--- src/rtl/button_debouncer.sv ---
// ---------------------------------------------------------------------------
// button_debouncer
//
// Debounces a raw, asynchronous push-button input. The input is brought into
// the clk domain through a 2-flop synchronizer. A 4-state FSM then accepts a
// level change only after DEBOUNCE_CYCLES consecutive stable samples beyond
// the first differing one.
//
// Optional feature (compile-time macro BUTTON_REPEAT_EN):
//   While the button is held, rise_pulse also fires as an auto-repeat pulse.
//   The first repeat pulse comes REPEAT_DELAY cycles after the press pulse,
//   and later pulses come every REPEAT_PERIOD cycles. Without the macro,
//   REPEAT_DELAY and REPEAT_PERIOD have no effect.
//
// Parameters:
//   DEBOUNCE_CYCLES  stable samples needed to accept a change  (1..65535)
//   REPEAT_DELAY     held cycles before the first repeat pulse  (1..65535)
//   REPEAT_PERIOD    cycles between later repeat pulses         (1..65535)
//
// Ports:
//   clk         in   sole clock, rising-edge active
//   reset       in   synchronous, active-high reset
//   btn_raw     in   raw, asynchronous, bouncing button input
//   btn_level   out  debounced button level (registered)
//   rise_pulse  out  one-cycle press pulse, plus repeat pulses if enabled
//   fall_pulse  out  one-cycle release pulse
//   busy        out  high while a debounce qualification is in progress
// ---------------------------------------------------------------------------
module button_debouncer #(
  parameter int unsigned DEBOUNCE_CYCLES = 4,
  parameter int unsigned REPEAT_DELAY    = 10,
  parameter int unsigned REPEAT_PERIOD   = 5
) (
  input  logic clk,
  input  logic reset,
  input  logic btn_raw,
  output logic btn_level,
  output logic rise_pulse,
  output logic fall_pulse,
  output logic busy
);

  typedef enum logic [1:0] {
    IDLE_LOW  = 2'd0,
    WAIT_HIGH = 2'd1,
    HELD_HIGH = 2'd2,
    WAIT_LOW  = 2'd3
  } state_e;

  // cnt holds the last value before acceptance, so the compare uses N-1.
  localparam logic [15:0] DEB_LAST = 16'(DEBOUNCE_CYCLES - 1);

  logic        sync0_q, sync0_d;
  logic        sync1_q, sync1_d;
  state_e      state_q, state_d;
  logic [15:0] cnt_q, cnt_d;
  logic        btn_level_q, btn_level_d;
  logic        rise_pulse_q, rise_pulse_d;
  logic        fall_pulse_q, fall_pulse_d;
  logic        busy_q, busy_d;
  logic [15:0] cnt_inc;

`ifdef BUTTON_REPEAT_EN
  localparam logic [15:0] DELAY_LAST  = 16'(REPEAT_DELAY - 1);
  localparam logic [15:0] PERIOD_LAST = 16'(REPEAT_PERIOD - 1);
  // Set until the first repeat pulse fires, so the initial delay is used once.
  logic        first_rep_q, first_rep_d;
  logic [15:0] rep_last;
  assign rep_last = first_rep_q ? DELAY_LAST : PERIOD_LAST;
`else
  // The repeat timing parameters are intentionally unused in this build.
  logic unused_repeat_cfg;
  assign unused_repeat_cfg = ^{16'(REPEAT_DELAY), 16'(REPEAT_PERIOD)};
`endif

  // The counter saturates instead of wrapping, so a stuck state cannot alias.
  assign cnt_inc = (cnt_q == 16'hFFFF) ? cnt_q : (cnt_q + 16'd1);

  always_comb begin
    sync0_d      = btn_raw;
    sync1_d      = sync0_q;
    state_d      = state_q;
    cnt_d        = cnt_q;
    btn_level_d  = btn_level_q;
    rise_pulse_d = 1'b0;
    fall_pulse_d = 1'b0;
`ifdef BUTTON_REPEAT_EN
    first_rep_d  = first_rep_q;
`endif
    case (state_q)
      IDLE_LOW: begin
        if (sync1_q) begin
          state_d = WAIT_HIGH;
          cnt_d   = 16'd0;
        end else begin
          state_d = IDLE_LOW;
        end
      end
      WAIT_HIGH: begin
        if (!sync1_q) begin
          state_d = IDLE_LOW;          // bounce rejected, no pulse
        end else if (cnt_q == DEB_LAST) begin
          state_d      = HELD_HIGH;
          btn_level_d  = 1'b1;
          rise_pulse_d = 1'b1;
          cnt_d        = 16'd0;        // restart as the held-cycle counter
`ifdef BUTTON_REPEAT_EN
          first_rep_d  = 1'b1;
`endif
        end else begin
          cnt_d = cnt_inc;
        end
      end
      HELD_HIGH: begin
        if (!sync1_q) begin
          state_d = WAIT_LOW;
          cnt_d   = 16'd0;
        end else begin
`ifdef BUTTON_REPEAT_EN
          if (cnt_q == rep_last) begin
            rise_pulse_d = 1'b1;
            cnt_d        = 16'd0;
            first_rep_d  = 1'b0;
          end else begin
            cnt_d = cnt_inc;
          end
`else
          cnt_d = cnt_q;
`endif
        end
      end
      WAIT_LOW: begin
        if (sync1_q) begin
          // Bounce back to held: a later repeat waits a full period.
          state_d = HELD_HIGH;
          cnt_d   = 16'd0;
`ifdef BUTTON_REPEAT_EN
          first_rep_d = 1'b0;
`endif
        end else if (cnt_q == DEB_LAST) begin
          state_d      = IDLE_LOW;
          btn_level_d  = 1'b0;
          fall_pulse_d = 1'b1;
          cnt_d        = 16'd0;
        end else begin
          cnt_d = cnt_inc;
        end
      end
      default: begin
        state_d = IDLE_LOW;
        cnt_d   = 16'd0;
      end
    endcase
    // busy is registered, so it is derived from the next state.
    busy_d = (state_d == WAIT_HIGH) || (state_d == WAIT_LOW);
  end

  always_ff @(posedge clk) begin
    if (reset) begin
      sync0_q      <= 1'b0;
      sync1_q      <= 1'b0;
      state_q      <= IDLE_LOW;
      cnt_q        <= 16'd0;
      btn_level_q  <= 1'b0;
      rise_pulse_q <= 1'b0;
      fall_pulse_q <= 1'b0;
      busy_q       <= 1'b0;
`ifdef BUTTON_REPEAT_EN
      first_rep_q  <= 1'b0;
`endif
    end else begin
      sync0_q      <= sync0_d;
      sync1_q      <= sync1_d;
      state_q      <= state_d;
      cnt_q        <= cnt_d;
      btn_level_q  <= btn_level_d;
      rise_pulse_q <= rise_pulse_d;
      fall_pulse_q <= fall_pulse_d;
      busy_q       <= busy_d;
`ifdef BUTTON_REPEAT_EN
      first_rep_q  <= first_rep_d;
`endif
    end
  end

  assign btn_level  = btn_level_q;
  assign rise_pulse = rise_pulse_q;
  assign fall_pulse = fall_pulse_q;
  assign busy       = busy_q;

endmodule

--- config.mk ---
export PLATFORM = ihp-sg13g2
export DESIGN_NAME = button_debouncer
export DESIGN_NICKNAME = d
export VERILOG_FILES = /design/src/rtl/button_debouncer.sv
export SDC_FILE = /design/constraint.sdc
export NUM_CORES = 1
export LEC_CHECK = 0
export BUFFER_PORTS_ARGS = -buffer_cell sg13g2_buf_2
export CAP_MARGIN = 15
export CORE_MARGIN = 30
export CORE_UTILIZATION = 54
export CTS_CLUSTER_DIAMETER = 60
export CTS_CLUSTER_SIZE = 7
export DETAILED_ROUTE_END_ITERATION = 12
export GPL_TIMING_DRIVEN = 0
export PLACE_DENSITY = 0.76
export SETUP_SLACK_MARGIN = 0.15
export SLEW_MARGIN = 0
export SYNTH_ARGS = -nofsm -noshare
export SYNTH_HDL_FRONTEND = slang
export SYNTH_SLANG_ARGS = --single-unit
--- constraint.sdc ---
create_clock -name clk -period 1.1 [get_ports clk]
set_input_delay 0.22 -clock clk [delete_from_list [all_inputs] [get_ports clk]]
set_output_delay 0.22 -clock clk [all_outputs]
set_load 0.01 [all_outputs]
==> results of run 1 <==
## final cells by class
cell class | instances | area, sq um
sequential | 23 | 1160
multi-input combinational | 134 | 1410
fill | 148 | 782
buffer | 7 | 74.4
timing repair buffer | 59 | 639
clock buffer | 7 | 59.9
clock inverter | 1 | 5.44
tie | 23 | 167
inverter | 9 | 49.0
## layer usage
layer	global-route usage [%]	up-vias	wire [microns]
Metal5	0	-	31
Metal4	0.227	8	919
Metal3	7.40	169	2680
Metal2	12.5	804	3120
Metal1	-	798	-
## synthesized netlist by cell type (4+ instances only)
master | count | share of area, %
nand3_1 | 8 | 2.9
nand4_1 | 10 | 4.3
nor2b_1 | 6 | 2.2
a21oi_1 | 11 | 4.0
nor4_1 | 8 | 3.5
nand3b_1 | 4 | 2.0
inv_1 | 9 | 1.9
buf_1 | 7 | 2.0
dfrbpq_1 | 23 | 45
or2_1 | 5 | 1.8
nor2_1 | 9 | 2.6
nor3_1 | 11 | 4.0
o21ai_1 | 18 | 6.5
nand2b_1 | 4 | 1.4
nand2_1 | 23 | 6.6
a22oi_1 | 5 | 2.2
## how the worst max path moves through the flow
stage / to / slack [ns] / cells after the start
2_1_floorplan: cnt_q[2]$_SDFFE_PP0P_ / 0.04 / 4
3_3_place_gp: cnt_q[2]$_SDFFE_PP0P_ / -0.19 / 4
3_5_place_dp: cnt_q[12]$_SDFFE_PP0P_ / -0.20 / 8
4_1_cts: cnt_q[15]$_SDFFE_PP0P_ / 0.07 / 5
5_1_grt: btn_level$_SDFFE_PP0P_ / -0.11 / 6
6_report: btn_level$_SDFFE_PP0P_ / -0.08 / 5
## critical path, cell delays in order (launching register included)
cell and delay [ns]:
dfrbpq_2 0.24, nor3_1 0.16, nand4_1 0.27, buf_1 0.15, or4_1 0.22, nand3_1 0.05
## kinds of logic (layout without fill, tap and decap cells)
| family | count (synthesis) | in the layout | share of synthesized area [%] |
|---|---|---|---|
| AND/OR/NAND/NOR | 95 | 95 | 35.2 |
| AO/OA/AOI/OAI | 36 | 36 | 13.8 |
| flip-flops | 23 | 23 | 44.8 |
| buffers and inverters | 16 | 83 | 3.97 |
| multiplexers | 2 | 2 | 1.44 |
| other | 1 | 23 | 0.288 |
| XOR/XNOR | 1 | 1 | 0.577 |
## metrics by stage
| stage | cell area (sq um) | setup WS, ns | util, % | hold WS (ns) | cells |
|---|---|---|---|---|---|
| 3_3_place_gp | 2750 | -0.192 | 63.1 | 0.250 | 202 |
| 3_5_place_dp | 2800 | -0.198 | 64.5 | 0.256 | 210 |
| 4_1_cts | 3410 | 0.0731 | 78.4 | 0.163 | 258 |
| 6_report | 3570 | -0.0840 | 82.0 | 0.156 | 263 |
| 5_1_grt | 3570 | -0.108 | 82.0 | 0.131 | 263 |
| 2_1_floorplan | 2690 | 0.0376 | - | 0.246 | 196 |
## power by group
group | total [W] | switching [W] | internal [W]
Clock | 0.000301 | 0.000187 | 0.000114
Sequential | 0.00114 | 0.00000677 | 0.00114
Combinational | 0.0000969 | 0.0000531 | 0.0000438
## sequential cells by signal, indices dropped and copies added (netlist names)
register	cells
btn_level	1
busy	1
cnt_q	16
fall_pulse	1
rise_pulse	1
state_q	1
sync0_q	1
sync1_q	1
## repair_timing
action,4_1_cts,5_1_grt
gates resized for setup,48,17
pin swaps,23,18
hold endpoints to repair,0,0
setup buffers,40,5
cloned,0,0
setup endpoints to repair,21,21
==> metrics.cfg, run 1 <==
[status]
status = complete, but fails checks
violations = setup timing

[cells_and_area]
antenna_cells = 0
fin_nets = 265
layout_common_cells = buf_1, nand2_1, tiehi
final_common_cell = buf_1
area_growth_pct = 41.7
drive_gt1_share_pct = 27.4

[clocking]
cts-buffers-inserted = 5
cts_max_path_buffers = 2
cts_sinks = 23
clock_latency_ns = 0.21
cts_tree = built
clockRootBuffer = buf_2
cts_hold_buf = 0
cts.clk_slew.worst_paths_ns = 0.07
htree_levels = 2

[global_route]
grt_pass1_vias = 1514
antenna_found_initial = 0
grt_overflow = 0
grt_max_degree = 9
track_usage_pct = 4.88
grt_pass1_wl_microns = 9230

[synthesis]
synth_cell_types = 26
synth_area_sq_mm = 0.00252
synth_seq_cells = 23
synth_ff_type = dfrbpq_1
ys_seq_area_share_pct = 44.8
synthCells = 174
synth.avg_cell_area_sq_um = 14.5
ys_warn_count = 1

[route]
route.detailed.drc = 0
vias = 1779
drtIter0Drc = 306
postRouteAntennaNets = 0
first_pass_iters = 4
routedWlPerCell_microns = 25.7
vias_per_cell = 6.76
wl_microns = 6750

[placed_design]
io_buffers = 6
dp_hpwl_microns = 3590
place_congestion = 0.463

[sta]
drv_slew = 0
fin_crit_sh_pct = 108
hold_viol_final = 0
tns_ns = -0.150
fin_ws_ns = -0.0840
period_needed_ns = 1.18
max_freq_ghz = 0.845
rsz0062_at_grt = yes
worst_pin_slew_ns = 0.279
slew_headroom_pct = 88.9
drv_fanout = 0
finalSetupViolCount = 4
skew_ns = 0.0154

[power]
power.leakage_nw = 78.8
finalPower_w = 0.00154
power_density_mw_per_mm2 = 432
ir_drop_uv = 5280

[worst_setup_path]
rr_worst_depth = 5
regToRegSetupSlack_ns = -0.08
critPathMaxFanout = 6
reg2reg_from = cnt_q[15]$_SDFFE_PP0P_
reg2reg_to = btn_level$_SDFFE_PP0P_
cp.required_ns = 1.20
crit_path_end_kind = register
crit_arrival_ns = 1.28
path_class = register to register
start_kind = register
startpoint = cnt_q[15]$_SDFFE_PP0P_

[flow_run]
drv_cap = 0

[floorplanning]
io_pins = 7
taps = 0
die_area_sq_mm = 0.0165
start_util_pct = 57.9
core_sq_mm = 0.00435
die_h_microns = 128
rows = 17
die-width_microns = 128

[worst_hold_path]
hold_path_startpoint = btn_raw
whs_endpoint = sync0_q$_SDFF_PP0_
hold_depth = 2
hold_path.class = primary input to register

(Power assumes the default switching activity.)
==> run 2, diff against run 1 <==
--- a/config.mk
+++ b/config.mk
@@ -15,6 +15,7 @@
 export GPL_TIMING_DRIVEN = 0
 export PLACE_DENSITY = 0.76
 export SETUP_SLACK_MARGIN = 0.15
+export SKIP_CTS_REPAIR_TIMING = 1
 export SLEW_MARGIN = 0
 export SYNTH_ARGS = -nofsm -noshare
 export SYNTH_HDL_FRONTEND = slang
==> run 2 against run 1 <==
The run still ends with setup timing unresolved. Critical path depth increased by 1. Global-route usage down 0.96 points. Flip-flop and latch count unchanged. Fmax rose by 4.2%. Sequential share of layout area grew 1.4 points. Via count down 5.2%. Clock-buffer cell count unchanged. Core utilization shrank 3.5 points. Die area unchanged. Worst hold slack improved by 0.0086 ns. Critical path type unchanged. Largest cell class unchanged.
==> metrics.cfg, run 2 (same netlist as run 1, synthesis figures left out) <==
[power]
ir_drop_uv = 4400  ; was 5280 uV
finalPower_w = 0.00152  ; was 0.00154 W
power.leakage_nw = 80.3  ; was 78.8 nW
power_density_mw_per_mm2 = 444  ; was 432 mW/mm^2

[floorplanning]
io_pins = 7  ; unchanged
die_h_microns = 128  ; unchanged
taps = 0  ; unchanged
core_sq_mm = 0.00435  ; unchanged
rows = 17  ; unchanged
die_area_sq_mm = 0.0165  ; unchanged
start_util_pct = 57.9  ; unchanged
die-width_microns = 128  ; unchanged

[sta]
fin_ws_ns = -0.0361  ; was -0.0840 ns
period_needed_ns = 1.14  ; was 1.18 ns
slew_headroom_pct = 88.4  ; was 88.9%
tns_ns = -0.192  ; was -0.150 ns
finalSetupViolCount = 12  ; was 4
drv_slew = 0  ; unchanged
rsz0062_at_grt = yes  ; unchanged
fin_crit_sh_pct = 103  ; was 108%
max_freq_ghz = 0.880  ; was 0.845 GHz
worst_pin_slew_ns = 0.291  ; was 0.279 ns
drv_fanout = 0  ; unchanged
hold_viol_final = 0  ; unchanged
skew_ns = 0.0104  ; was 0.0154 ns

[clocking]
cts-buffers-inserted = 5  ; unchanged
cts_tree = built  ; unchanged
clock_latency_ns = 0.20  ; was 0.21 ns
cts_sinks = 23  ; unchanged
clockRootBuffer = buf_2  ; unchanged
cts.clk_slew.worst_paths_ns = 0.07  ; about the same
cts_max_path_buffers = 2  ; unchanged
htree_levels = 2  ; unchanged

[route]
route.detailed.drc = 0  ; unchanged
first_pass_iters = 4  ; unchanged
drtIter0Drc = 147  ; was 306
vias_per_cell = 6.44  ; was 6.76
routedWlPerCell_microns = 22.6  ; was 25.7 microns
vias = 1687  ; was 1779
wl_microns = 5920  ; was 6750 microns
postRouteAntennaNets = 0  ; unchanged

[flow_run]
drv_cap = 0  ; unchanged

[cells_and_area]
antenna_cells = 0  ; unchanged
area_growth_pct = 35.8  ; was 41.7%
drive_gt1_share_pct = 22.5  ; was 27.4%
regMostFlops = cnt_q  ; unchanged
largest_register_ffs = 16  ; unchanged
num-fill-cells = 179  ; was 148
fin_util_pct = 78.6  ; was 82.0%
final_common_cell = buf_1  ; unchanged
layout_common_cells = buf_1, tiehi, nand2_1  ; was buf_1, nand2_1, tiehi
fin_nets = 264  ; was 265

[global_route]
grt_max_degree = 9  ; unchanged
grt_pass1_vias = 1309  ; was 1514
antenna_found_initial = 0  ; unchanged
grt_pass1_wl_microns = 7510  ; was 9230 microns
track_usage_pct = 3.91  ; was 4.88%
grt_overflow = 0  ; unchanged

[worst_setup_path]
critPathMaxFanout = 8  ; was 6
crit_arrival_ns = 1.21  ; was 1.28 ns
start_kind = register  ; unchanged
crit_path_end_kind = register  ; unchanged
path_class = register to register  ; unchanged
cp.required_ns = 1.18  ; was 1.20 ns

[status]
status = complete, but fails checks  ; unchanged
violations = setup timing  ; unchanged

[placed_design]
place_congestion = 0.463  ; unchanged
dp_hpwl_microns = 3590  ; unchanged
io_buffers = 6  ; unchanged

[worst_hold_path]
hold_path.class = primary input to register  ; unchanged

==> run 2: cell count changes in the layout (fill, tap and decap cells not counted), sizes merged <==
cell,previous run,this run
buf,73,72
==> run 2: area by class of cell <==
type                    instances  area [sq um]  share of cell area (%)
inverters                       9          49.0                    1.43
tie cells                      23           167                    4.89
clock buffers                   7          59.9                    1.75
flip-flops and latches         23          1160                    33.9
clock inverters                 1          5.44                   0.159
multi-input cells             134          1370                    40.1
plain buffers                   7          76.2                    2.23
repair buffers                 58           528                    15.5
==> run 2: metrics by stage <==
| stage | hold slack (ns) | area (sq um) | setup WS (ns) | cells |
|---|---|---|---|---|
| after global placement | 0.250 | 2750 | -0.192 | 202 |
| after floorplan | 0.246 | 2690 | 0.0376 | 196 |
| after CTS | 0.163 | 2870 | -0.233 | 218 |
| after detailed placement | 0.256 | 2800 | -0.198 | 210 |
| final | 0.165 | 3420 | -0.0361 | 262 |
| after global routing | 0.138 | 3420 | -0.0937 | 262 |
==> run 2: final timing paths <==
| kind | to | slack, ns | cells after the start | startpoint |
|---|---|---|---|---|
| max | cnt_q[6]$_SDFFE_PP0P_ | -0.04 | 6 | cnt_q[10]$_SDFFE_PP0P_ |
| min reg2reg | sync1_q$_SDFF_PP0_ | 0.27 | 1 | sync0_q$_SDFF_PP0_ |
| max reg2reg | cnt_q[6]$_SDFFE_PP0P_ | -0.04 | 6 | cnt_q[10]$_SDFFE_PP0P_ |
| min | sync0_q$_SDFF_PP0_ | 0.16 | 2 | btn_raw |
==> run 2: power breakdown <==
| part | switching [W] | internal (W) |
|---|---|---|
| sequential | 0.00000677 | 0.00114 |
| combinational | 0.0000483 | 0.0000380 |
| clock | 0.000173 | 0.000114 |
| total | 0.000228 | 0.00129 |
==> run 2: per-layer routing <==
metal   up-vias  GRT usage, %  wire [microns]
Metal1      799             -               -
Metal5        -             0              54
Metal3      170          6.19            2380
Metal2      711          9.70            2620
Metal4        7         0.170             858
==> run 2: critical path: stages, from the launching register on <==
cell and delay [ns]:
dfrbpq_2 0.23, nand4_1 0.16, buf_4 0.13, nor4_2 0.18, buf_4 0.17, o21ai_1 0.08
o21ai_1 0.05
==> run 3, diff against run 2 <==
--- a/config.mk
+++ b/config.mk
@@ -7,13 +7,17 @@
 export LEC_CHECK = 0
 export BUFFER_PORTS_ARGS = -buffer_cell sg13g2_buf_2
 export CAP_MARGIN = 15
+export CELL_PAD_IN_SITES_DETAIL_PLACEMENT = 1
+export CELL_PAD_IN_SITES_GLOBAL_PLACEMENT = 1
+export CORE_ASPECT_RATIO = 0.75
 export CORE_MARGIN = 30
-export CORE_UTILIZATION = 54
+export CORE_UTILIZATION = 43
 export CTS_CLUSTER_DIAMETER = 60
 export CTS_CLUSTER_SIZE = 7
 export DETAILED_ROUTE_END_ITERATION = 12
 export GPL_TIMING_DRIVEN = 0
-export PLACE_DENSITY = 0.76
+export HOLD_SLACK_MARGIN = 0.02
+export PLACE_DENSITY = 0.77
 export SETUP_SLACK_MARGIN = 0.15
 export SKIP_CTS_REPAIR_TIMING = 1
 export SLEW_MARGIN = 0
==> constraint.sdc (replaced) <==
create_clock -name clk -period 1 [get_ports clk]
set_input_delay 0.2 -clock clk [delete_from_list [all_inputs] [get_ports clk]]
set_output_delay 0.2 -clock clk [all_outputs]
set_load 0.01 [all_outputs]
==> run 3 against run 2 <==
The flow still finishes with violations (setup timing). Combinational power grew 16%. Clock skew shrank 0.0010 ns. Register-to-register slack lost 0.19 ns. First-iteration DRC count shrank 1.4%. Sequential power grew 11%. Worst hold slack lost 0.013 ns. Via count shrank 0.77%. Global-route usage grew 0.34 points. Wire length grew 24%. Die area grew 14%. Clock-buffer cell count is the same. Critical path type unchanged. Largest cell class unchanged.
==> metrics.cfg, run 3 (same netlist as run 1, synthesis figures left out) <==
[placed_design]
place_congestion = 0.461  ; was 0.463
io_buffers = 6  ; unchanged
dp.cells = 210  ; unchanged
dp_hpwl_microns = 4440  ; was 3590 microns

[sta]
slew_headroom_pct = 89.6  ; was 88.4%
fin_crit_sh_pct = 123  ; was 103%
fin_ws_ns = -0.230  ; was -0.0361 ns
timing.hold.ws_ns = 0.152  ; was 0.165 ns
rsz0062_at_grt = yes  ; unchanged
drv_fanout = 0  ; unchanged
finalSetupViolCount = 20  ; was 12
max_freq_ghz = 0.813  ; was 0.880 GHz
drv_slew = 0  ; unchanged
tns_ns = -3.05  ; was -0.192 ns
worst_pin_slew_ns = 0.260  ; was 0.291 ns
period_needed_ns = 1.23  ; was 1.14 ns
skew_ns = 0.00944  ; was 0.0104 ns
hold_viol_final = 0  ; unchanged

[power]
power_frac_comb_pct = 5.6  ; was 5.7%
pwr-share-clk_pct = 23.6  ; was 18.9%
ir_drop_uv = 7050  ; was 4400 uV
sequentialPowerShare_pct = 70.8  ; was 75.4%
power_density_mw_per_mm2 = 525  ; was 444 mW/mm^2
internal_power_w = 0.00151  ; was 0.00129 W
switching_share_pct = 15.5  ; was 15.0%
power_switching_w = 0.000277  ; was 0.000228 W
power.leakage_nw = 128  ; was 80.3 nW

[cells_and_area]
layout_common_cells = buf_1, tiehi, nand2_1  ; unchanged
area_growth_pct = 35.1  ; was 35.8%
fin_nets = 258  ; was 264
antenna_cells = 0  ; unchanged
fin_cells = 256  ; was 262
fin_util_pct = 60.2  ; was 78.6%
largest_register_ffs = 16  ; unchanged
final_common_cell = buf_1  ; unchanged
drive_gt1_share_pct = 20.3  ; was 22.5%
regMostFlops = cnt_q  ; unchanged

[floorplanning]
core_sq_mm = 0.00564  ; was 0.00435 sq mm
start_util_pct = 44.6  ; was 57.9%
io_pins = 7  ; unchanged
taps = 0  ; unchanged
die-width_microns = 148  ; was 128 microns
rows = 17  ; unchanged
die_area_sq_mm = 0.0187  ; was 0.0165 sq mm
die_h_microns = 126  ; was 128 microns

[global_route]
antenna_found_initial = 0  ; unchanged
grt_pass1_vias = 1395  ; was 1309
gr-usage-metal3_pct = 6.66  ; was 6.19%
grt_max_degree = 9  ; unchanged
metal4_usage_pct = 0  ; was 0.170%
grt_overflow = 0  ; unchanged
track_usage_pct = 4.25  ; was 3.91%
grt_pass1_wl_microns = 9230  ; was 7510 microns
gr-max-usage-layer = Metal2  ; unchanged
grtUsagemetal2_pct = 10.8  ; was 9.70%

[worst_hold_path]
hold_path_startpoint = btn_raw  ; unchanged
whs_endpoint = sync0_q$_SDFF_PP0_  ; unchanged
hold_depth = 2  ; unchanged
hold_path.class = primary input to register  ; unchanged

[worst_setup_path]
start_kind = register  ; unchanged
regToRegSetupSlack_ns = -0.23  ; was -0.04 ns
reg2reg_to = cnt_q[2]$_SDFFE_PP0P_  ; was cnt_q[6]$_SDFFE_PP0P_
critPathMaxFanout = 8  ; unchanged
cp.required_ns = 1.06  ; was 1.18 ns
reg2reg_from = cnt_q[1]$_SDFFE_PP0P_  ; was cnt_q[10]$_SDFFE_PP0P_
rr_worst_depth = 6  ; unchanged
crit_path_end_kind = register  ; unchanged
crit_arrival_ns = 1.29  ; was 1.21 ns
path_class = register to register  ; unchanged

[clocking]
cts_sinks = 23  ; unchanged
cts-buffers-inserted = 5  ; unchanged
cts_tree = built  ; unchanged
clockRootBuffer = buf_4  ; was buf_2
cts_max_path_buffers = 2  ; unchanged
clock_latency_ns = 0.20  ; about the same
htree_levels = 2  ; unchanged
cts.clk_slew.worst_paths_ns = 0.05  ; was 0.07 ns

[route]
vias_per_cell = 6.54  ; was 6.44
postRouteAntennaNets = 0  ; unchanged
vias = 1674  ; was 1687
drtIter0Drc = 145  ; was 147
routedWlPerCell_microns = 28.7  ; was 22.6 microns
wl_microns = 7340  ; was 5920 microns
route.detailed.drc = 0  ; unchanged
first_pass_iters = 4  ; unchanged

[status]
violations = setup timing  ; unchanged
status = complete, but fails checks  ; unchanged

[flow_run]
drv_cap = 0  ; unchanged

run 3: changes by cell type in the layout (fill, tap and decap cells not counted), moves of 4 or more:
cell    change
nor4_2      -4
buf_4       +5
buf_1       -6
buf_2      -10
buf_8       +6
nor4_1      +4
run 3: metal layers:
metal	share of wire [%]	vias up	wire length, microns
Metal3	39	112	2840
Metal1	-	783	-
Metal4	12	4	860
Metal2	49	775	3590
Metal5	0.71	-	52
run 3: worst max-delay path, cell delays in order, from the launching register on:
cell and delay [ns]:
dfrbpq_2 0.23, buf_1 0.12, nand4_1 0.20, nor4_2 0.22
buf_4 0.19, a22oi_1 0.09, o21ai_1 0.05
run 3: worst max path at each step:
| stage | startpoint | slack [ns] | endpoint |
|---|---|---|---|
| 2_1_floorplan | cnt_q[7]$_SDFFE_PP0P_ | -0.06 | cnt_q[2]$_SDFFE_PP0P_ |
| 3_3_place_gp | cnt_q[7]$_SDFFE_PP0P_ | -0.34 | cnt_q[2]$_SDFFE_PP0P_ |
| 3_5_place_dp | sync1_q$_SDFF_PP0_ | -0.37 | cnt_q[12]$_SDFFE_PP0P_ |
| 4_1_cts | cnt_q[1]$_SDFFE_PP0P_ | -0.40 | cnt_q[10]$_SDFFE_PP0P_ |
| 5_1_grt | cnt_q[1]$_SDFFE_PP0P_ | -0.30 | cnt_q[2]$_SDFFE_PP0P_ |
| 6_report | cnt_q[1]$_SDFFE_PP0P_ | -0.23 | cnt_q[2]$_SDFFE_PP0P_ |
run 3: cell type report:
class	instances	area (sq um)
plain buffers	7	103
multi-input cells	134	1330
flip-flops and latches	23	1150
clock buffers	7	87.1
fillers	406	2240
clock inverters	1	5.44
inverters	9	49.0
repair buffers	52	508
tie cells	23	167
run 3: power by group through the flow:
| stage | registers [W] | logic (W) | clock network [W] |
|---|---|---|---|
| 3_5_place_dp | 0.00128 | 0.0000743 | 0 |
| 5_1_grt | 0.00126 | 0.000110 | 0.000469 |
| 4_1_cts | 0.00126 | 0.0000746 | 0.000438 |
| 3_3_place_gp | 0.00128 | 0.0000675 | 0 |
| 2_1_floorplan | 0.00128 | 0.0000450 | 0 |
| 6_report | 0.00126 | 0.0000998 | 0.000421 |
run 3: through the flow:
| stage | setup slack (ns) | power (W) | area [sq um] |
|---|---|---|---|
| 2_1_floorplan | -0.0624 | 0.00132 | 2690 |
| 3_5_place_dp | -0.366 | 0.00135 | 2810 |
| 6_report | -0.230 | 0.00179 | 3400 |
| 3_3_place_gp | -0.339 | 0.00135 | 2750 |
| 4_1_cts | -0.396 | 0.00177 | 2900 |
| 5_1_grt | -0.299 | 0.00184 | 3400 |
